The PDK used here is ASAP7 with modified .lib files: the timing, capacitance and power values were changed, while the .lef, .gds and wire RC files are unchanged. All results below are for the modified .lib, and differ from what the original PDK gives.

===== src/rtl/ctrl_seq_monitor.sv =====
// rtl/ctrl_seq_monitor.sv - protocol checker for the FSMController control-strobe output
module ctrl_seq_monitor #(
  parameter int ERR_W = 8,
  parameter int CNT_W = 16
) (
  input  logic             clk,
  input  logic             rst_,
  input  logic             mem_rd,
  input  logic             load_ir,
  input  logic             halt,
  input  logic             inc_pc,
  input  logic             load_ac,
  input  logic             load_pc,
  input  logic             mem_wr,
  input  logic [2:0]       opcode,
  input  logic             zero,
  output logic [2:0]       phase,
  output logic             locked,
  output logic             err,
  output logic             err_sticky,
  output logic [ERR_W-1:0] err_count,
  output logic [2:0]       err_phase,
  output logic [6:0]       err_got,
  output logic [6:0]       err_exp,
  output logic [CNT_W-1:0] instr_count,
  output logic             halt_seen
);

  typedef enum logic [2:0] {
    INST_ADDR, INST_FETCH, INST_LOAD, IDLE, OP_ADDR, OP_FETCH, ALU_OP, STORE
  } state_t;

  typedef enum logic [2:0] {
    HLT, SKZ, ADD, AND, XOR, LDA, STO, JMP
  } opcode_t;

  typedef enum logic {MODE_LOCKED, MODE_SEEK} mode_t;

  localparam logic [ERR_W-1:0] ERR_ONE = {{(ERR_W-1){1'b0}}, 1'b1};
  localparam logic [ERR_W-1:0] ERR_MAX = {ERR_W{1'b1}};
  localparam logic [CNT_W-1:0] CNT_ONE = {{(CNT_W-1){1'b0}}, 1'b1};

  state_t             phase_q, phase_nxt;
  mode_t              mode_q, mode_nxt;
  logic               prev_load_ir, prev_load_ir_nxt;
  logic               err_nxt, err_sticky_nxt, halt_seen_nxt;
  logic [ERR_W-1:0]   err_count_nxt;
  logic [2:0]         err_phase_nxt;
  logic [6:0]         err_got_nxt, err_exp_nxt;
  logic [CNT_W-1:0]   instr_count_nxt;
  logic [6:0]         got, expected;
  logic               aluop;
  opcode_t            op;

  assign op     = opcode_t'(opcode);
  assign got    = {mem_rd, load_ir, halt, inc_pc, load_ac, load_pc, mem_wr};
  assign aluop  = (op == ADD) || (op == AND) || (op == XOR) || (op == LDA);
  assign phase  = phase_q;
  assign locked = (mode_q == MODE_LOCKED);

  always_comb begin
    expected = 7'b0000000;
    case (phase_q)
      INST_ADDR:       expected = 7'b0000000;
      INST_FETCH:      expected = 7'b1000000;
      INST_LOAD, IDLE: expected = 7'b1100000;
      OP_ADDR:         expected = (op == HLT) ? 7'b0011000 : 7'b0001000;
      OP_FETCH:        expected = aluop ? 7'b1000000 : 7'b0000000;
      ALU_OP: begin
        if (aluop)                  expected = 7'b1000100;
        else if (op == SKZ && zero) expected = 7'b0001000;
        else if (op == JMP)         expected = 7'b0000010;
      end
      STORE: begin
        if (aluop)           expected = 7'b1000100;
        else if (op == STO)  expected = 7'b0000001;
        else if (op == JMP)  expected = 7'b0000010;
      end
      default:         expected = 7'b0000000;
    endcase
  end

  always_comb begin
    phase_nxt        = phase_q;
    mode_nxt         = mode_q;
    prev_load_ir_nxt = load_ir;
    err_nxt          = 1'b0;
    err_sticky_nxt   = err_sticky;
    err_count_nxt    = err_count;
    err_phase_nxt    = err_phase;
    err_got_nxt      = err_got;
    err_exp_nxt      = err_exp;
    instr_count_nxt  = instr_count;
    halt_seen_nxt    = halt_seen | halt;

    if (mode_q == MODE_LOCKED) begin
      if (got == expected) begin
        phase_nxt = state_t'(phase_q + 3'd1);
        if (phase_q == STORE) instr_count_nxt = instr_count + CNT_ONE;
      end else begin
        err_nxt        = 1'b1;
        err_sticky_nxt = 1'b1;
        mode_nxt       = MODE_SEEK;
        if (err_count != ERR_MAX) err_count_nxt = err_count + ERR_ONE;
        // Only the first mismatch since reset is kept for post-mortem.
        if (!err_sticky) begin
          err_phase_nxt = phase_q;
          err_got_nxt   = got;
          err_exp_nxt   = expected;
        end
      end
    end else if (load_ir && mem_rd && !prev_load_ir) begin
      // Rising load_ir with mem_rd only happens in INST_LOAD, so IDLE follows.
      mode_nxt  = MODE_LOCKED;
      phase_nxt = IDLE;
    end
  end

  always_ff @(posedge clk) begin
    if (!rst_) begin
      phase_q      <= INST_ADDR;
      mode_q       <= MODE_LOCKED;
      prev_load_ir <= 1'b0;
      err          <= 1'b0;
      err_sticky   <= 1'b0;
      err_count    <= '0;
      err_phase    <= '0;
      err_got      <= '0;
      err_exp      <= '0;
      instr_count  <= '0;
      halt_seen    <= 1'b0;
    end else begin
      phase_q      <= phase_nxt;
      mode_q       <= mode_nxt;
      prev_load_ir <= prev_load_ir_nxt;
      err          <= err_nxt;
      err_sticky   <= err_sticky_nxt;
      err_count    <= err_count_nxt;
      err_phase    <= err_phase_nxt;
      err_got      <= err_got_nxt;
      err_exp      <= err_exp_nxt;
      instr_count  <= instr_count_nxt;
      halt_seen    <= halt_seen_nxt;
    end
  end

endmodule


===== config.mk =====
export PLATFORM = asap7
export DESIGN_NAME = ctrl_seq_monitor
export DESIGN_NICKNAME = d
export VERILOG_FILES = /design/src/rtl/ctrl_seq_monitor.sv
export SDC_FILE = /design/constraint.sdc
export NUM_CORES = 1
export LEC_CHECK = 0
export BUFFER_PORTS_ARGS = -buffer_cell BUFx2_ASAP7_75t_R
export CAP_MARGIN = 0
export CORE_UTILIZATION = 50
export CORNER = TC
export CTS_CLUSTER_DIAMETER = 15
export CTS_CLUSTER_SIZE = 8
export DETAILED_ROUTE_END_ITERATION = 12
export PLACE_DENSITY = 0.82
export SLEW_MARGIN = 10
export SYNTH_ARGS = -nofsm -noshare
export SYNTH_HDL_FRONTEND = slang
export SYNTH_SLANG_ARGS = --single-unit
export TC_NLDM_LIB_FILES = /design/modified/asap7sc7p5t_AO_RVT_TT_nldm_211120.lib /design/modified/asap7sc7p5t_INVBUF_RVT_TT_nldm_220122.lib /design/modified/asap7sc7p5t_OA_RVT_TT_nldm_211120.lib /design/modified/asap7sc7p5t_SIMPLE_RVT_TT_nldm_211120.lib /design/modified/asap7sc7p5t_SEQ_RVT_TT_nldm_220123.lib
export TNS_END_PERCENT = 30

===== constraint.sdc =====
# times in ps, capacitances in fF
create_clock -name clk -period 500 [get_ports clk]
set_input_delay 0 -clock clk [delete_from_list [all_inputs] [get_ports clk]]
set_output_delay 0 -clock clk [all_outputs]
set_load 2 [all_outputs]

===== asap7_excerpts/config.mk =====
# Some lines of asap7/config.mk
# The design's config.mk overrides what is set with ?=.
export DONT_USE_CELLS          = *x1p*_ASAP7* *xp*_ASAP7*
export DONT_USE_CELLS          += SDF* ICG*
export IO_PLACER_H             ?= M4
export IO_PLACER_V             ?= M5
export PLACE_DENSITY ?= 0.60
export MIN_ROUTING_LAYER       ?= M2
export MIN_CLK_ROUTING_LAYER   ?= M4
export MAX_ROUTING_LAYER       ?= M7

===== asap7_excerpts/tech.lef =====
# Some lines of asap7/lef/asap7_tech_1x_201209.lef
LAYER M1
  TYPE ROUTING ;
  DIRECTION VERTICAL ;
  PITCH 0.036 ;
  WIDTH 0.018 ;
END M1
LAYER M2
  TYPE ROUTING ;
  DIRECTION HORIZONTAL ;
  WIDTH 0.018 ;
  PITCH 0.045 0.036 ;
END M2
LAYER M3
  TYPE ROUTING ;
  DIRECTION VERTICAL ;
  PITCH 0.036 ;
  WIDTH 0.018 ;
END M3
LAYER M4
  TYPE ROUTING ;
  DIRECTION HORIZONTAL ;
  PITCH 0.048 ;
  WIDTH 0.024 ;
END M4
LAYER M5
  TYPE ROUTING ;
  DIRECTION VERTICAL ;
  PITCH 0.048 ;
  WIDTH 0.024 ;
END M5
LAYER M6
  TYPE ROUTING ;
  DIRECTION HORIZONTAL ;
  PITCH 0.064 ;
  WIDTH 0.032 ;
END M6
LAYER M7
  TYPE ROUTING ;
  DIRECTION VERTICAL ;
  PITCH 0.064 ;
  WIDTH 0.032 ;
  TYPE ROUTING ;
  DIRECTION VERTICAL ;
END M7
# Some lines of asap7/lef/asap7sc7p5t_28_R_1x_220121a.lef
SITE asap7sc7p5t
  CLASS CORE ;
  SIZE 0.054 BY 0.270 ;
END asap7sc7p5t

===== asap7_excerpts/setRC.tcl =====
# Some lines of asap7/setRC.tcl
# Resistance in kohm and capacitance in fF, per um of wire. Final timing uses extracted values instead.
set_layer_rc -layer M2 -resistance 4.62311E-02 -capacitance 1.84542E-01
set_layer_rc -layer M3 -resistance 3.63251E-02 -capacitance 1.53955E-01
set_layer_rc -layer M4 -resistance 2.03083E-02 -capacitance 1.89434E-01
set_layer_rc -layer M5 -resistance 1.93005E-02 -capacitance 1.71593E-01
set_layer_rc -layer M6 -resistance 1.18619E-02 -capacitance 1.76146E-01
set_layer_rc -layer M7 -resistance 1.25311E-02 -capacitance 1.47030E-01
set_wire_rc -signal -resistance 3.23151E-02 -capacitance 1.73323E-01
set_wire_rc -clock -resistance 5.13971E-02 -capacitance 1.44549E-01

===== asap7_excerpts/modified/cells.lib =====
/* modified .lib: these are not the original PDK's values */
/* Excerpt of the modified library that the flow read. Cells: for some kinds of gate, the type with
   the most instances after synthesis (run 1). It also covers part of the worst setup path after
   layout (run 1). Some of that path's arcs have their delay table, with only the index points near
   the path's slews and loads. Of an arc's conditions, only those that set its delay on the path are
   kept. The other tables are samples, cut to their first index points. All files have the units and
   conditions of the first. Other cells, attributes and tables are omitted. */
/* /design/modified/asap7sc7p5t_AO_RVT_TT_nldm_211120.lib (modified) */
library (asap7sc7p5t_AO_RVT_TT_nldm_211120) {
  delay_model : table_lookup;
  capacitive_load_unit (1,ff);
  leakage_power_unit : "1pW";
  time_unit : "1ps";
  voltage_unit : "1V";
  input_threshold_pct_fall : 50;
  input_threshold_pct_rise : 50;
  nom_voltage : 0.7;
  output_threshold_pct_fall : 50;
  output_threshold_pct_rise : 50;
  slew_lower_threshold_pct_fall : 10;
  slew_lower_threshold_pct_rise : 10;
  slew_upper_threshold_pct_fall : 90;
  slew_upper_threshold_pct_rise : 90;
  lu_table_template (delay_template_7x7_x1) {
    variable_1 : input_net_transition;
    variable_2 : total_output_net_capacitance;
  }
  cell (AO21x1_ASAP7_75t_R) {
    area : 0.08748;
    leakage_power () {
      value : 180.786;
    }
    pin (Y) {
      direction : output;
      function : "(A1 * A2) + (B)";
      timing () {
        related_pin : "A1";
        timing_sense : positive_unate;
        timing_type : combinational;
        cell_rise (delay_template_7x7_x1) {
          index_1 ("5, 10, 20");
          index_2 ("0.72, 1.44");
          values ( \
            "21.0356, 25.1644", \
            "22.4334, 26.5601", \
            "25.0009, 29.132" \
          );
        }
      }
    }
    pin (A1) {
      direction : input;
      capacitance : 0.639429;
      rise_capacitance : 0.639429;
      fall_capacitance : 0.629601;
    }
    pin (A2) {
      direction : input;
      capacitance : 0.655523;
      rise_capacitance : 0.655523;
      fall_capacitance : 0.655051;
    }
    pin (B) {
      direction : input;
      capacitance : 0.656348;
      rise_capacitance : 0.649186;
      fall_capacitance : 0.656348;
    }
  }
}
/* /design/modified/asap7sc7p5t_INVBUF_RVT_TT_nldm_220122.lib (modified) */
library (asap7sc7p5t_INVBUF_RVT_TT_nldm_211120) {
  lu_table_template (delay_template_7x7_x1) {
    variable_1 : input_net_transition;
    variable_2 : total_output_net_capacitance;
  }
  power_lut_template (power_template_7x7_x1) {
    variable_1 : input_transition_time;
    variable_2 : total_output_net_capacitance;
  }
  cell (BUFx2_ASAP7_75t_R) {
    area : 0.0729;
    leakage_power () {
      value : 343.794;
    }
    pin (Y) {
      direction : output;
      function : "A";
      timing () {
        related_pin : "A";
        timing_sense : positive_unate;
        timing_type : combinational;
        cell_rise (delay_template_7x7_x1) {
          index_1 ("5, 10, 20");
          index_2 ("1.44, 2.88");
          values ( \
            "29.1365, 34.841", \
            "32.1949, 37.7796", \
            "37.7531, 43.3755" \
          );
        }
      }
    }
    pin (A) {
      direction : input;
      capacitance : 0.571679;
      rise_capacitance : 0.571679;
      fall_capacitance : 0.571626;
    }
  }
  cell (INVx1_ASAP7_75t_R) {
    area : 0.04374;
    leakage_power () {
      value : 114.596;
    }
    pin (Y) {
      direction : output;
      function : "!A";
      timing () {
        related_pin : "A";
        timing_sense : negative_unate;
        timing_type : combinational;
        cell_rise (delay_template_7x7_x1) {
          index_1 ("5, 10");
          index_2 ("0.72, 1.44, 2.88");
          values ( \
            "10.5679, 15.0571, 23.8305", \
            "13.31, 17.7723, 26.4887" \
          );
        }
      }
      internal_power () {
        related_pin : "A";
        rise_power (power_template_7x7_x1) {
          index_1 ("5, 10, 20");
          index_2 ("0.72, 1.44");
          values ( \
            "0.172638, 0.177155", \
            "0.165057, 0.169318", \
            "0.162398, 0.165092" \
          );
        }
      }
    }
    pin (A) {
      direction : input;
      capacitance : 0.843102;
      rise_capacitance : 0.843102;
      fall_capacitance : 0.84272;
    }
  }
}
/* /design/modified/asap7sc7p5t_OA_RVT_TT_nldm_211120.lib (modified) */
library (asap7sc7p5t_OA_RVT_TT_nldm_211120) {
  lu_table_template (delay_template_7x7_x1) {
    variable_1 : input_net_transition;
    variable_2 : total_output_net_capacitance;
  }
  cell (OA211x2_ASAP7_75t_R) {
    area : 0.11664;
    leakage_power () {
      value : 255.098;
    }
    pin (Y) {
      direction : output;
      function : "(A1 * B * C) + (A2 * B * C)";
      timing () {
        related_pin : "A2";
        timing_sense : positive_unate;
        timing_type : combinational;
        cell_rise (delay_template_7x7_x1) {
          index_1 ("20, 40");
          index_2 ("1.44, 2.88, 5.76");
          values ( \
            "50.984, 58.0712, 69.7841", \
            "60.5339, 67.526, 79.2685" \
          );
        }
      }
    }
    pin (A1) {
      direction : input;
      capacitance : 0.47833;
      rise_capacitance : 0.473461;
      fall_capacitance : 0.47833;
    }
    pin (A2) {
      direction : input;
      capacitance : 0.50657;
      rise_capacitance : 0.506318;
      fall_capacitance : 0.50657;
    }
    pin (B) {
      direction : input;
      capacitance : 0.385936;
      rise_capacitance : 0.385936;
      fall_capacitance : 0.379798;
    }
    pin (C) {
      direction : input;
      capacitance : 0.396365;
      rise_capacitance : 0.396365;
      fall_capacitance : 0.387939;
    }
  }
}
/* /design/modified/asap7sc7p5t_SIMPLE_RVT_TT_nldm_211120.lib (modified) */
library (asap7sc7p5t_SIMPLE_RVT_TT_nldm_211120) {
  lu_table_template (delay_template_7x7_x1) {
    variable_1 : input_net_transition;
    variable_2 : total_output_net_capacitance;
  }
  power_lut_template (power_template_7x7_x1) {
    variable_1 : input_transition_time;
    variable_2 : total_output_net_capacitance;
  }
  cell (AND3x1_ASAP7_75t_R) {
    area : 0.08748;
    leakage_power () {
      value : 128.973;
    }
    pin (Y) {
      direction : output;
      function : "(A * B * C)";
      timing () {
        related_pin : "A";
        timing_sense : positive_unate;
        timing_type : combinational;
        cell_rise (delay_template_7x7_x1) {
          index_1 ("5, 10, 20");
          index_2 ("0.72, 1.44, 2.88");
          values ( \
            "23.6555, 27.7404, 34.7265", \
            "25.0549, 29.191, 36.0968", \
            "28.1503, 32.1675, 39.1414" \
          );
        }
      }
      internal_power () {
        related_pin : "C";
        rise_power (power_template_7x7_x1) {
          index_1 ("5, 10, 20");
          index_2 ("0.72, 1.44, 2.88");
          values ( \
            "0.119226, 0.124427, 0.130016", \
            "0.115305, 0.120268, 0.125891", \
            "0.109525, 0.114028, 0.116821" \
          );
        }
      }
    }
    pin (A) {
      direction : input;
      capacitance : 0.589755;
      rise_capacitance : 0.589102;
      fall_capacitance : 0.589755;
    }
    pin (B) {
      direction : input;
      capacitance : 0.553015;
      rise_capacitance : 0.553015;
      fall_capacitance : 0.541101;
    }
    pin (C) {
      direction : input;
      capacitance : 0.55229;
      rise_capacitance : 0.55229;
      fall_capacitance : 0.539277;
    }
  }
  cell (NAND2x1_ASAP7_75t_R) {
    area : 0.08748;
    leakage_power () {
      value : 126.817;
    }
    pin (Y) {
      direction : output;
      function : "(!A) + (!B)";
      timing () {
        related_pin : "A";
        timing_sense : negative_unate;
        timing_type : combinational;
        cell_rise (delay_template_7x7_x1) {
          index_1 ("20, 40, 80");
          index_2 ("0.72, 1.44, 2.88, 5.76");
          values ( \
            "27.0912, 32.2577, 42.2915, 62.0191", \
            "36.6902, 43.5509, 55.2897, 75.2012", \
            "50.2089, 59.9377, 75.5976, 100.357" \
          );
        }
      }
    }
    pin (A) {
      direction : input;
      capacitance : 0.980281;
      rise_capacitance : 0.980281;
      fall_capacitance : 0.944431;
    }
    pin (B) {
      direction : input;
      capacitance : 0.980428;
      rise_capacitance : 0.978955;
      fall_capacitance : 0.980428;
    }
  }
  cell (NOR2x1_ASAP7_75t_R) {
    area : 0.08748;
    leakage_power () {
      value : 123.915;
    }
    pin (Y) {
      direction : output;
      function : "(!A * !B)";
      timing () {
        related_pin : "A";
        timing_sense : negative_unate;
        timing_type : combinational;
        cell_fall (delay_template_7x7_x1) {
          index_1 ("40, 80, 160");
          index_2 ("0.72, 1.44, 2.88, 5.76");
          values ( \
            "27.526, 33.4246, 42.6588, 57.4326", \
            "37.2193, 44.7009, 57.4536, 77.2662", \
            "50.3047, 60.5697, 77.9219, 105.042" \
          );
        }
      }
    }
    pin (A) {
      direction : input;
      capacitance : 1.23167;
      rise_capacitance : 1.1854;
      fall_capacitance : 1.23167;
    }
    pin (B) {
      direction : input;
      capacitance : 1.25113;
      rise_capacitance : 1.25113;
      fall_capacitance : 1.24809;
    }
  }
  cell (OR3x1_ASAP7_75t_R) {
    area : 0.08748;
    leakage_power () {
      value : 124.471;
    }
    pin (Y) {
      direction : output;
      function : "(A) + (B) + (C)";
      timing () {
        related_pin : "C";
        timing_sense : positive_unate;
        timing_type : combinational;
        cell_fall (delay_template_7x7_x1) {
          index_1 ("40, 80");
          index_2 ("2.88, 5.76, 11.52");
          values ( \
            "51.1108, 62.9179, 84.9688", \
            "57.599, 69.6112, 91.7861" \
          );
        }
      }
    }
    pin (A) {
      direction : input;
      capacitance : 0.603339;
      rise_capacitance : 0.603339;
      fall_capacitance : 0.6012;
    }
    pin (B) {
      direction : input;
      capacitance : 0.564123;
      rise_capacitance : 0.552578;
      fall_capacitance : 0.564123;
    }
    pin (C) {
      direction : input;
      capacitance : 0.564415;
      rise_capacitance : 0.551792;
      fall_capacitance : 0.564415;
    }
  }
  cell (XNOR2x1_ASAP7_75t_R) {
    area : 0.17496;
    leakage_power () {
      value : 585.517;
    }
    pin (Y) {
      direction : output;
      function : "(A * B) + (!A * !B)";
    }
    pin (A) {
      direction : input;
      capacitance : 1.56515;
      rise_capacitance : 1.53095;
      fall_capacitance : 1.56515;
    }
    pin (B) {
      direction : input;
      capacitance : 1.56184;
      rise_capacitance : 1.5506;
      fall_capacitance : 1.56184;
    }
  }
  cell (XNOR2x2_ASAP7_75t_R) {
    area : 0.16038;
    pin (Y) {
      direction : output;
      function : "(A * B) + (!A * !B)";
      timing () {
        related_pin : "B";
        timing_sense : negative_unate;
        timing_type : combinational;
        when : "!A";
        cell_fall (delay_template_7x7_x1) {
          index_1 ("20, 40, 80, 160");
          index_2 ("1.44, 2.88");
          values ( \
            "60.4164, 66.1751", \
            "66.6156, 72.3668", \
            "75.5099, 81.2196", \
            "88.0077, 93.7387" \
          );
        }
      }
    }
    pin (A) {
      direction : input;
      capacitance : 1.00183;
      rise_capacitance : 0.997445;
      fall_capacitance : 1.00183;
    }
    pin (B) {
      direction : input;
      capacitance : 0.968558;
      rise_capacitance : 0.968558;
      fall_capacitance : 0.860843;
    }
  }
}
/* /design/modified/asap7sc7p5t_SEQ_RVT_TT_nldm_220123.lib (modified) */
library (asap7sc7p5t_SEQ_RVT_TT_nldm_220123) {
  lu_table_template (delay_template_7x7) {
    variable_1 : input_net_transition;
    variable_2 : total_output_net_capacitance;
  }
  power_lut_template (passive_power_template_7x1) {
    variable_1 : input_transition_time;
  }
  cell (DFFHQNx1_ASAP7_75t_R) {
    area : 0.2916;
    leakage_power () {
      value : 397.445;
    }
    pin (QN) {
      direction : output;
      function : "IQN";
      timing () {
        related_pin : "CLK";
        timing_sense : non_unate;
        timing_type : rising_edge;
        cell_rise (delay_template_7x7) {
          index_1 ("40, 80, 160");
          index_2 ("2.88, 5.76");
          values ( \
            "68.6934, 81.7299", \
            "75.9776, 89.0185", \
            "85.8975, 98.9447" \
          );
        }
      }
    }
    pin (CLK) {
      direction : input;
      capacitance : 0.455747;
      rise_capacitance : 0.455488;
      fall_capacitance : 0.455747;
      internal_power () {
        when : "(!D * !QN)";
        fall_power (passive_power_template_7x1) {
          index_1 ("5, 10, 20");
          values ( \
            "1.09029, 1.08377, 1.07256" \
          );
        }
      }
    }
    pin (D) {
      direction : input;
      capacitance : 0.536469;
      rise_capacitance : 0.536469;
      fall_capacitance : 0.533478;
    }
    ff (IQN,IQNN) {
      clocked_on : "CLK";
      next_state : "!D";
    }
  }
}

The following results are with the modified .lib, not the original.
# The excerpt's cells in the synthesized netlist (run 1)
# synth_cell_usage
cell_type	n	total_area_um2
INVx1	54	2.362
DFFHQNx1	49	14.288
AND3x1	25	2.187
NAND2x1	20	1.750
OR3x1	17	1.487
OA211x2	14	1.633
AO21x1	11	0.962
XNOR2x1	9	1.575
BUFx2	9	0.656
XNOR2x2	8	1.283
NOR2x1	6	0.525
other types (22)	84	9.462
all cells	306	38.170

# Slew, load and delay along the final worst setup path (run 1)
# With extracted wires. A load is pins plus wire; the timer also models wire resistance, so a delay can differ from the table's value at that load.
# layout_path_start
path_type	register -> register
launch_clk_at_ps	106.4
# layout_arcs
cell_type	pins	edges	wire_delay_in_ps	in_slew_ps	fanout	load_cap_fF	cell_delay_ps	t_out_ps
DFFHQNx1	CLK->QN	rise->rise	0.0	81.6	4	4.54	83.5	189.9
NOR2x1	A->Y	rise->fall	0.3	51.7	3	2.74	45.8	236.0
NAND2x1	A->Y	fall->rise	0.3	49.2	2	1.80	50.4	286.8
XNOR2x2	B->Y	rise->fall	0.1	53.2	1	0.62	66.3	353.1
OR5x2	B->Y	fall->fall	0.1	14.6	13	9.49	84.2	437.4
OR3x1	C->Y	fall->fall	0.9	60.9	6	4.73	61.8	500.0
NAND2x1	A->Y	fall->rise	0.7	48.2	1	0.52	37.4	538.1
OA211x2	A2->Y	rise->rise	0.0	35.9	1	0.63	54.6	592.8
# layout_capture
arrival_ps	592.8
required_time_ps	589.6
slack_ps	-3.2

The following results are with the modified .lib, not the original.
==> summary.md, run 1 <==
| Metric | Value |
|---|---|
| Status | finished, violations left |
| Violated checks | setup timing |
| Setup slack, reg-to-reg | -3 ps |
| Hold Path End | mode_q |
| Worst Hold Class | input port to flop |
| DRC violations left | 0 |
| Crit path launch type | flop |
| Core area | approximately 75 um^2 |
| IO Port Bufs | 60 |
| Largest area contributor in the synthesized netlist | DFFHQNx1 |
| Seq/Total Area, Yosys | between 30% and 40% |
| Share of flip-flops with an asynchronous set or reset | 0% |
| Relative slew margins | 27.0% |
| Area Overhead vs Synth | 22.3% |
| Clock share of power | 17.8% |
| Yosys top cell area share | approximately 37% |
| Post-DP Area | between 40 and 50 um^2 |
| Leakage power | about 84 nW |
| Starting Density | roughly half |
| Syn avg cell area | approximately 0.12 um^2 |
| Clk Latency, worst-skew pair | 107 ps |
| Design area | around 47 um^2 |
| Synth warnings | 1 |
| First-pass GRT wire length | 1210 um |
| Ranking of synthesized cells by area | DFFHQNx1 (37%), INVx1 (6.2%), AND3x1 (5.7%) |
| H-tree levels | 2 |
| Die width | 10.7 um |
| R2r worst-path depth | 7 |
| Overall power consumption | about 0.00034 W |
| Vias in the first global route | 2753 |
| Layout Nets | 406 |
| Tcrit/Tclk final | 101% |
| Pwr dens | roughly 7300 nW/um^2 |
| Iteration-0 DRC Markers | 55 |
| Via count | around 2900 |
| CP Capture Type | flop |
| Root Buffer | BUFx2 |
| CP max FO | 13 |
| Final setup skew | between 10 and 15 ps |
| RSZ-0062 raised after global routing | true |
| Die height | between 10 and 15 um |
| Crit Path Class | flop to flop |
| Net Sw Frac | between 10% and 20% |
| Fmax | a little under 2000 MHz |
| Sw power | 0.0000628 W |
| Tmin final | between 500 and 600 ps |
| Setup ws final | -3.24 ps |
| Synth Register Bits | 49 |
| Synth unique cells | 33 |
| FP Rows | 32 |
| Hold Path Cell Cnt | 4 |
| Int Power | ~0.00028 W |
| Max-slew violations | 0 |
| Most used DFF post-synth | DFFHQNx1 |
| TritonCTS clock tree | built |
| Worst Min Path Start | mem_rd |
| ANT cells | 0 |
| Ratio of cells with drive above 1 in the final layout | 42.4% |
| Die Footprint | approximately 120 um^2 |
| # fillers | between 400 and 500 |
| Post-DR vias/cell | ~6.3 |
| Worst R2R Start | phase[2] |
| Post-Syn Area | approximately 38 um^2 |
| Total CTS buffers | 5 |
| # IOs | 61 |
| Mapped Cells | slightly above 300 |
| Gr usage total | under 10% |
| Combinational group share of total power | between 10 and 15% |
| Detail Placement HPWL | 545 um |
| CP Data Required Time | 590 ps |
| Clock Tree Buf Depth | 2 |
| Synth Net Count | around 320 |
| Final setup viols | 1 |
| Clk sinks | 49 |
| Final hold violation count | 0 |
| Overflow after GRT | 0 |
| Clock Pin Slew Worst Setup and Hold Paths | 82 ps |
| Worst-case vdd ir drop | just under 2 mV |
| Max Cap Viol | 0 |
| Setup TNS | -3.24 ps |
| Antenna-violating nets left | 0 |
| Slew @ Worst Pin | ~230 ps |
| Gpl congestion | 0.549 |
| R2R Path End | phase[0] |
| WL final | roughly 760 um |
| Flop pwr share | between 60% and 70% |
| Arrival time worst endpoint | just under 600 ps |
| Largest net degree at the start of global routing | 43 |
| Drt pass-1 iters | 4 |
| WL/cell | ~1.7 um |
| CP Launch Point | phase[2] |
-- stage by stage --
step,std cells,hold slack [ps],setup WS (ps),util (%)
final,458,10.9,-3.24,62.2
after global routing,458,4.86,-9.02,62.2
after CTS,454,4.40,0.434,61.4
after detailed placement,424,53.9,0.162,58.4
after global placement,424,51.9,12.6,58.4
after floorplan,306,9.78,5.73,-
-- state kept, by name, indices dropped and copies added (netlist names) --
register      flops
halt_seen         1
err_phase         3
err_got           7
err_sticky        1
err_count         8
prev_load_ir      1
instr_count      16
mode_q            1
err               1
err_exp           7
phase             3
-- worst max-delay path: stages, from the launching register on --
cell and delay (ps):
DFFHQNx1 84, NOR2x1 46, NAND2x1 50, XNOR2x2 66, OR5x2 84, OR3x1 62
NAND2x1 37, OA211x2 55
-- layer usage --
metal	track usage (%)	wire, um	up-vias
M7	0	0	-
M2	17.4	273	1506
M6	0	0	0
M3	16.6	374	165
M5	2.42	24	0
M4	3.48	84	30
M1	-	-	1173
-- power groups by stage --
stage / sequential [W] / clock (W) / combinational [W]
CTS: 0.000231 / 0.0000612 / 0.0000470
detailed placement: 0.000240 / 0 / 0.0000421
global route: 0.000232 / 0.0000652 / 0.0000509
global placement: 0.000240 / 0 / 0.0000418
floorplan: 0.000240 / 0 / 0.0000323
finish: 0.000231 / 0.0000607 / 0.0000490
-- layout by cell type, fill, tap and decap left out, types with 2 or more instances in the layout --
master / n
AND2x2: 15
AND3x1: 25
AND3x2: 2
AND4x1: 5
AND5x1: 2
AO21x1: 10
AOI21x1: 2
BUFx2: 87
BUFx3: 11
BUFx6f: 3
DFFHQNx1: 49
INVx1: 54
INVx2: 2
INVx3: 4
NAND2x1: 19
NOR2x1: 6
OA211x2: 14
OAI21x1: 7
OR2x2: 5
OR3x1: 17
OR4x1: 15
OR5x1: 5
XNOR2x1: 9
XNOR2x2: 8
XOR2x2: 5
-- kinds of logic (layout without fill, tap and decap cells) --
kind of cell,Yosys count,in the layout,share of synthesized area (%)
and+or+nand+nor,123,123,30.9
buffers and inverters,74,162,11.0
DFF,49,49,37.4
AOI/OAI and AO/OA,38,38,11.1
xor gates and xnor gates,22,22,9.59
-- final cells by class --
type	count	area, um^2	area share [%]
sequential	49	14.3	30.6
tap	64	1.87	4.00
clock inverter	3	0.219	0.468
clock buffer	5	0.365	0.781
inverter	57	2.55	5.47
timing repair buffer	97	7.49	16.1
multi-input combinational	183	19.9	42.6
-- cell usage after synthesis, types with 2 or more instances --
master and n:
DFFHQNx1 49, OR4x1 15, OA211x2 14, XOR2x2 5, NAND2x1 20, BUFx3 3
NOR3x1 2, OR5x1 6, BUFx2 9, NOR2x1 6, INVx2 2, AOI21x1 2
AND4x1 5, OR3x1 17, AO21x1 11, AND2x2 15, OR2x2 5, AND3x2 2
INVx1 54, BUFx6f 5, XNOR2x2 8, AND5x1 2, OAI21x1 7, XNOR2x1 9
AND3x1 25
-- how the worst max path moves through the flow --
stage,to,slack (ps),cells past startpoint
5_1_grt,err_count[1],-9,7
3_5_place_dp,phase[0],0.2,7
2_1_floorplan,instr_count[10],6,9
4_1_cts,err_count[1],0.4,7
3_3_place_gp,phase[0],13,8
6_report,phase[0],-3,7
-- what timing repair did --
action,in CTS,in global routing
pin swaps,4,4
endpoints found under the hold margin,17,1
cloned,0,2
hold buffers,20,1
endpoints found under the setup margin,12,13
resized for setup,1,5
setup buffers,2,1
Note: power is estimated with default switching activity, not from simulation.
==> run 2, diff against run 1 <==
--- a/config.mk
+++ b/config.mk
@@ -12,7 +12,7 @@
 export CTS_CLUSTER_DIAMETER = 15
 export CTS_CLUSTER_SIZE = 8
 export DETAILED_ROUTE_END_ITERATION = 12
-export PLACE_DENSITY = 0.82
+export PLACE_DENSITY = 0.78
 export SLEW_MARGIN = 10
 export SYNTH_ARGS = -nofsm -noshare
 export SYNTH_HDL_FRONTEND = slang
The following results are with the modified .lib, not the original.
==> summary.md, run 2 (synthesized netlist as in run 1, its figures left out) <==
| Metric | Value |
|---|---|
| Most common cell after layout, fill and taps aside | BUFx2 |
| # fillers | between 400 and 500 |
| Clock Tree Buf Depth | 2 |
| Worst Min Path Start | inc_pc |
| Total CTS buffers | 5 |
| Clk Latency, worst-skew pair | just over 100 ps |
| Post-DP Area | 43.5 um^2 |
| Crit Path Class | flop to flop |
| Core area | about 75 um^2 |
| Routed wl M4 | approximately 82 um |
| Worst R2R Start | phase[0] |
| Detail Placement HPWL | between 500 and 600 um |
| Worst setup path end | err_got[6] |
| Vias in the first global route | 2704 |
| Clk sinks | 49 |
| Slew @ Worst Pin | around 220 ps |
| IO Port Bufs | 60 |
| Biggest register | instr_count |
| Final hold violation count | 0 |
| Die Footprint | approximately 120 um^2 |
| Relative slew margins | a little under a third |
| Worst Hold Class | input port to flop |
| CP Data Required Time | around 590 ps |
| M2 WL | 288 um |
| Fmax | about 2000 MHz |
| First-pass GRT wire length | roughly 1200 um |
| Ratio of cells with drive above 1 in the final layout | around two fifths |
| Design area | ~46 um^2 |
| Final setup skew | 9.94 ps |
| Placed Instances | 421 |
| Via count | approximately 2900 |
| Antenna-violating nets left | 0 |
| Pwr dens | around 7500 nW/um^2 |
| DRC violations left | 0 |
| Die width | between 10 and 15 um |
| WL/cell | 1.64 um |
| Max-slew violations | 0 |
| CP max FO | 14 |
| Crit path launch type | flop |
| Die height | 10.7 um |
| R2R Path End | err_got[6] |
| WL final | 736 um |
| Post-DR vias/cell | about 6.4 |
| Status | finished, final reports clean |
| Setup ws final | 6.70 ps |
| # IOs | about 60 |
| Most frequent cells in the layout | BUFx2 (83), INVx1 (54), DFFHQNx1 (47) |
| ANT cells | 0 |
| Drt pass-1 iters | 3 |
| TritonCTS clock tree | built |
| Non-filler instance count after layout | 449 |
| Worst-case vdd ir drop | 2.21 mV |
| Top flop regs | instr_count x16, err_count x8 |
| CP Capture Type | flop |
| Tmin final | roughly 490 ps |
| Iteration-0 DRC Markers | 58 |
| Arrival time worst endpoint | approximately 580 ps |
| CP Launch Point | phase[0] |
| Tcrit/Tclk final | a little over nine tenths |
| R2r worst-path depth | 7 |
| Clock Pin Slew Worst Setup and Hold Paths | ~70 ps |
| FP Rows | 32 |
| Root Buffer | BUFx2 |
| Final setup viols | 0 |
| Overflow after GRT | 0 |
| Gr usage total | around 7.9% |
| Dpl ws | -14.5 ps |
| Max Cap Viol | 0 |
| Largest net degree at the start of global routing | 41 |
| H-tree levels | 2 |
| WHS | between 3 and 4 ps |
| Starting Density | just over 50% |
| RSZ-0062 raised after global routing | true |
| Gpl congestion | between 0.5 and 0.6 |
| Area Overhead vs Synth | 20.1% |
| Layout Nets | approximately 400 |
| Leakage power | ~82 nW |
| Setup slack, reg-to-reg | about 6.7 ps |
| Max FFs per register | 16 |
| WL M3 | about 340 um |
## run 2: final cells by class
class	instances	area (um^2)	area share, %
clock buffer	7	0.612	1.34
multi-input combinational	183	19.7	43.0
timing repair buffer	89	6.78	14.8
sequential	49	14.3	31.2
tap	64	1.87	4.07
inverter	57	2.55	5.57
## run 2: repair_timing
action	in CTS	in global routing
cloned	0	2
hold buffers	17	0
pin swaps	0	3
setup buffers	1	1
endpoints found under the hold margin	14	0
gates resized for setup	2	4
setup endpoints to repair	20	11
## run 2: critical path, cell delays in order, from the launching register on
cell and delay, ps:
DFFHQNx2 91, OR2x6 43, OR4x2 61, XOR2x2 63, AND5x2 54, AOI21x1 56, NAND2x1 45, OA211x2 58
## run 2: power breakdown
group	total (W)	internal, W	switching (W)
registers	0.000231	0.000228	0.00000361
logic	0.0000454	0.0000264	0.0000189
clock network	0.0000660	0.0000314	0.0000346
total	0.000343	0.000285	0.0000572
## run 2: metal layers
metal  global-route usage, %  vias to the layer above  part of all wire (%)
M2                      17.6                     1499                    39
M4                      3.52                       29                    11
M1                         -                     1159                     -
M6                         0                        0                     0
M7                         0                        -                     0
M3                      15.7                      177                    46
M5                      2.09                        0                   3.1
## run 2: worst min-delay path by stage
| stage | endpoint | slack [ps] | cells after the start |
|---|---|---|---|
| 2_1_floorplan | prev_load_ir | 10 | 1 |
| 3_3_place_gp | prev_load_ir | 50 | 2 |
| 3_5_place_dp | prev_load_ir | 52 | 2 |
| 4_1_cts | err_got[3] | 3 | 4 |
| 5_1_grt | err_got[3] | 0.8 | 4 |
| 6_report | err_got[3] | 3 | 4 |
## run 2: per-stage QoR
step	total power, W	util, %	setup TNS, ps
6_report	0.000343	61.0	0
3_3_place_gp	0.000281	57.9	-3.11
4_1_cts	0.000342	60.6	0
2_1_floorplan	0.000272	-	0
5_1_grt	0.000348	61.0	-27.6
3_5_place_dp	0.000281	57.9	-22.2
==> run 3, diff against run 2 <==
--- a/config.mk
+++ b/config.mk
@@ -7,12 +7,14 @@
 export LEC_CHECK = 0
 export BUFFER_PORTS_ARGS = -buffer_cell BUFx2_ASAP7_75t_R
 export CAP_MARGIN = 0
-export CORE_UTILIZATION = 50
+export CELL_PAD_IN_SITES_DETAIL_PLACEMENT = 1
+export CELL_PAD_IN_SITES_GLOBAL_PLACEMENT = 1
+export CORE_UTILIZATION = 39
 export CORNER = TC
 export CTS_CLUSTER_DIAMETER = 15
 export CTS_CLUSTER_SIZE = 8
 export DETAILED_ROUTE_END_ITERATION = 12
-export PLACE_DENSITY = 0.78
+export PLACE_DENSITY_LB_ADDON = 0.1
 export SLEW_MARGIN = 10
 export SYNTH_ARGS = -nofsm -noshare
 export SYNTH_HDL_FRONTEND = slang
The following results are with the modified .lib, not the original.
==> summary.md, run 3 (synthesized netlist as in run 1, its figures left out) <==
| Metric | Value |
|---|---|
| Vias in the first global route | between 2000 and 3000 |
| RSZ-0062 raised after global routing | true |
| Die Footprint | between 100 and 150 um^2 |
| Starting Density | between 30% and 40% |
| H-tree levels | 2 |
| Max Cap Viol | 0 |
| Clk sinks | just under 50 |
| Gr usage total | under 10% |
| # fillers | between 700 and 800 |
| Detail Placement HPWL | 608 um |
| Relative slew margins | a little under three fifths |
| Leakage power | roughly 86 nW |
| Area Overhead vs Synth | 23.4% |
| Fmax | 2040 MHz |
| Max-slew violations | 0 |
| Tcrit/Tclk final | a little under 100% |
| CP Capture Type | flop |
| # IOs | 61 |
| Root Buffer | BUFx2 |
| R2r worst-path depth | 9 |
| DRC violations left | 0 |
| Buffer and inverter count on the worst path | 3 |
| FP Rows | 36 |
| TritonCTS clock tree | built |
| First-pass GRT wire length | 1300 um |
| Drt pass-1 iters | 2 |
| CP top delay family | compound AO/OA/AOI/OAI gates |
| Tmin final | about 500 ps |
| Post-DR vias/cell | ~6.1 |
| Worst Min Path Start | mem_rd |
| Crit path launch type | flop |
| Top flop regs | instr_count x16, err_count x8 |
| Ratio of cells with drive above 1 in the final layout | between 40% and 50% |
| Most common cell after layout, fill and taps aside | BUFx2 |
| Layout Nets | between 400 and 500 |
| CP most frequent cell | BUFx6f |
| Iteration-0 DRC Markers | 54 |
| Register area | around 14 um^2 |
| R2R Path End | err_phase[0] |
| Worst R2R Start | phase[1] |
| Total CTS buffers | 5 |
| Overflow after GRT | 0 |
| Final hold violation count | 0 |
| Pwr dens | between 7000 and 8000 nW/um^2 |
| WL final | about 800 um |
| Setup TNS | 0 ps |
| Max FFs per register | 16 |
| Final Util | about half |
| Crit-path cells | BUFx6f > INVx3 > OA22x2 > XNOR2x2 > AND5x2 > AO21x1 > BUFx6f > NAND2x1 > OA211x2 |
| Crit Path Class | flop to flop |
| Clock Tree Buf Depth | 2 |
| Status | finished, final reports clean |
| Clk Latency, worst-skew pair | between 100 and 150 ps |
| Hold Path End | mode_q |
| Hold Path Cell Cnt | 4 |
| Antenna-violating nets left | 0 |
| Slowest cell on the critical path | DFFHQNx1 |
| CP max stage delay | 78 ps |
| WL/cell | roughly 1.7 um |
| Worst-case vdd ir drop | between 2 and 2.5 mV |
| CP max FO | 10 |
| Most frequent cells in the layout | BUFx2 (87), INVx1 (54), DFFHQNx1 (49) |
| ANT cells | 0 |
| CP Data Required Time | roughly 590 ps |
| Final setup viols | 0 |
| Clock Pin Slew Worst Setup and Hold Paths | approximately 75 ps |
| Arrival time worst endpoint | 581 ps |
| Setup slack, reg-to-reg | 10 ps |
| Via count | 2847 |
| WHS | between 8 and 9 ps |
| Gpl congestion | ~0.53 |
| Slew @ Worst Pin | 138 ps |
| Overall power consumption | ~0.00036 W |
| IO Port Bufs | 60 |
| Biggest register | instr_count |
| Die width | between 10 and 15 um |
| Final setup skew | roughly 10 ps |
| Largest net degree at the start of global routing | 33 |
| Area of the multi-input gates | roughly 20 um^2 |
| Worst Hold Class | input port to flop |
| Core area | between 90 and 100 um^2 |
| Die height | around 12 um |
run 3: cell types whose count changed in the layout (fill, tap and decap cells not counted), moves of 2 or more:
| cell | change |
|---|---|
| BUFx10 | +2 |
| BUFx2 | +4 |
| BUFx6f | +3 |
| DFFHQNx1 | +2 |
| DFFHQNx2 | -2 |
run 3: how the worst max path moves through the flow:
stage / from / end / slack [ps] / cells past startpoint
6_report: phase[1] / err_phase[0] / 10 / 9
5_1_grt: phase[1] / err_got[4] / -3 / 9
2_1_floorplan: phase[1] / instr_count[10] / 6 / 9
3_5_place_dp: phase[1] / instr_count[2] / 1 / 8
4_1_cts: phase[1] / instr_count[2] / 0.9 / 9
3_3_place_gp: phase[1] / instr_count[2] / 8 / 8
run 3: cell type report:
type / instances / share of cell area (%)
Clock buffer: 8 / 1.80
Multi-Input combinational cell: 183 / 42.2
Tap cell: 72 / 4.46
Timing Repair Buffer: 95 / 15.8
Sequential cell: 49 / 30.3
Inverter: 57 / 5.42
run 3: repair_timing:
item | 4_1_cts | 5_1_grt
endpoints found under the hold margin | 28 | 0
setup endpoints to repair | 7 | 20
resized for setup | 1 | 3
pin swaps | 3 | 7
hold buffers | 21 | 0
setup buffers | 0 | 4
run 3: worst min-delay path, stage by stage:
cell    delay, ps
BUFx2          28
INVx1          27
OR4x1          60
AND3x1         25
run 3: per-stage QoR:
stage,instances,cell area [um^2],setup WS (ps)
after floorplan,306,38.2,5.73
after global placement,431,44.2,8.32
after detailed placement,431,44.2,0.972
after CTS,460,46.6,0.864
after global routing,464,47.1,-3.00
final,464,47.1,9.90
run 3: per-layer routing:
layer | vias up | wire length [um] | global-route usage (%)
M1 | 1169 | - | -
M2 | 1547 | 339 | 15.9
M3 | 89 | 373 | 14.1
M4 | 42 | 49 | 2.60
M5 | 0 | 40 | 2.52
M6 | 0 | 0 | 0
M7 | - | 0 | 0
run 3: power breakdown:
group / internal (W) / switching, W
combinational: 0.0000278 / 0.0000195
sequential: 0.000228 / 0.00000336
clock: 0.0000483 / 0.0000370
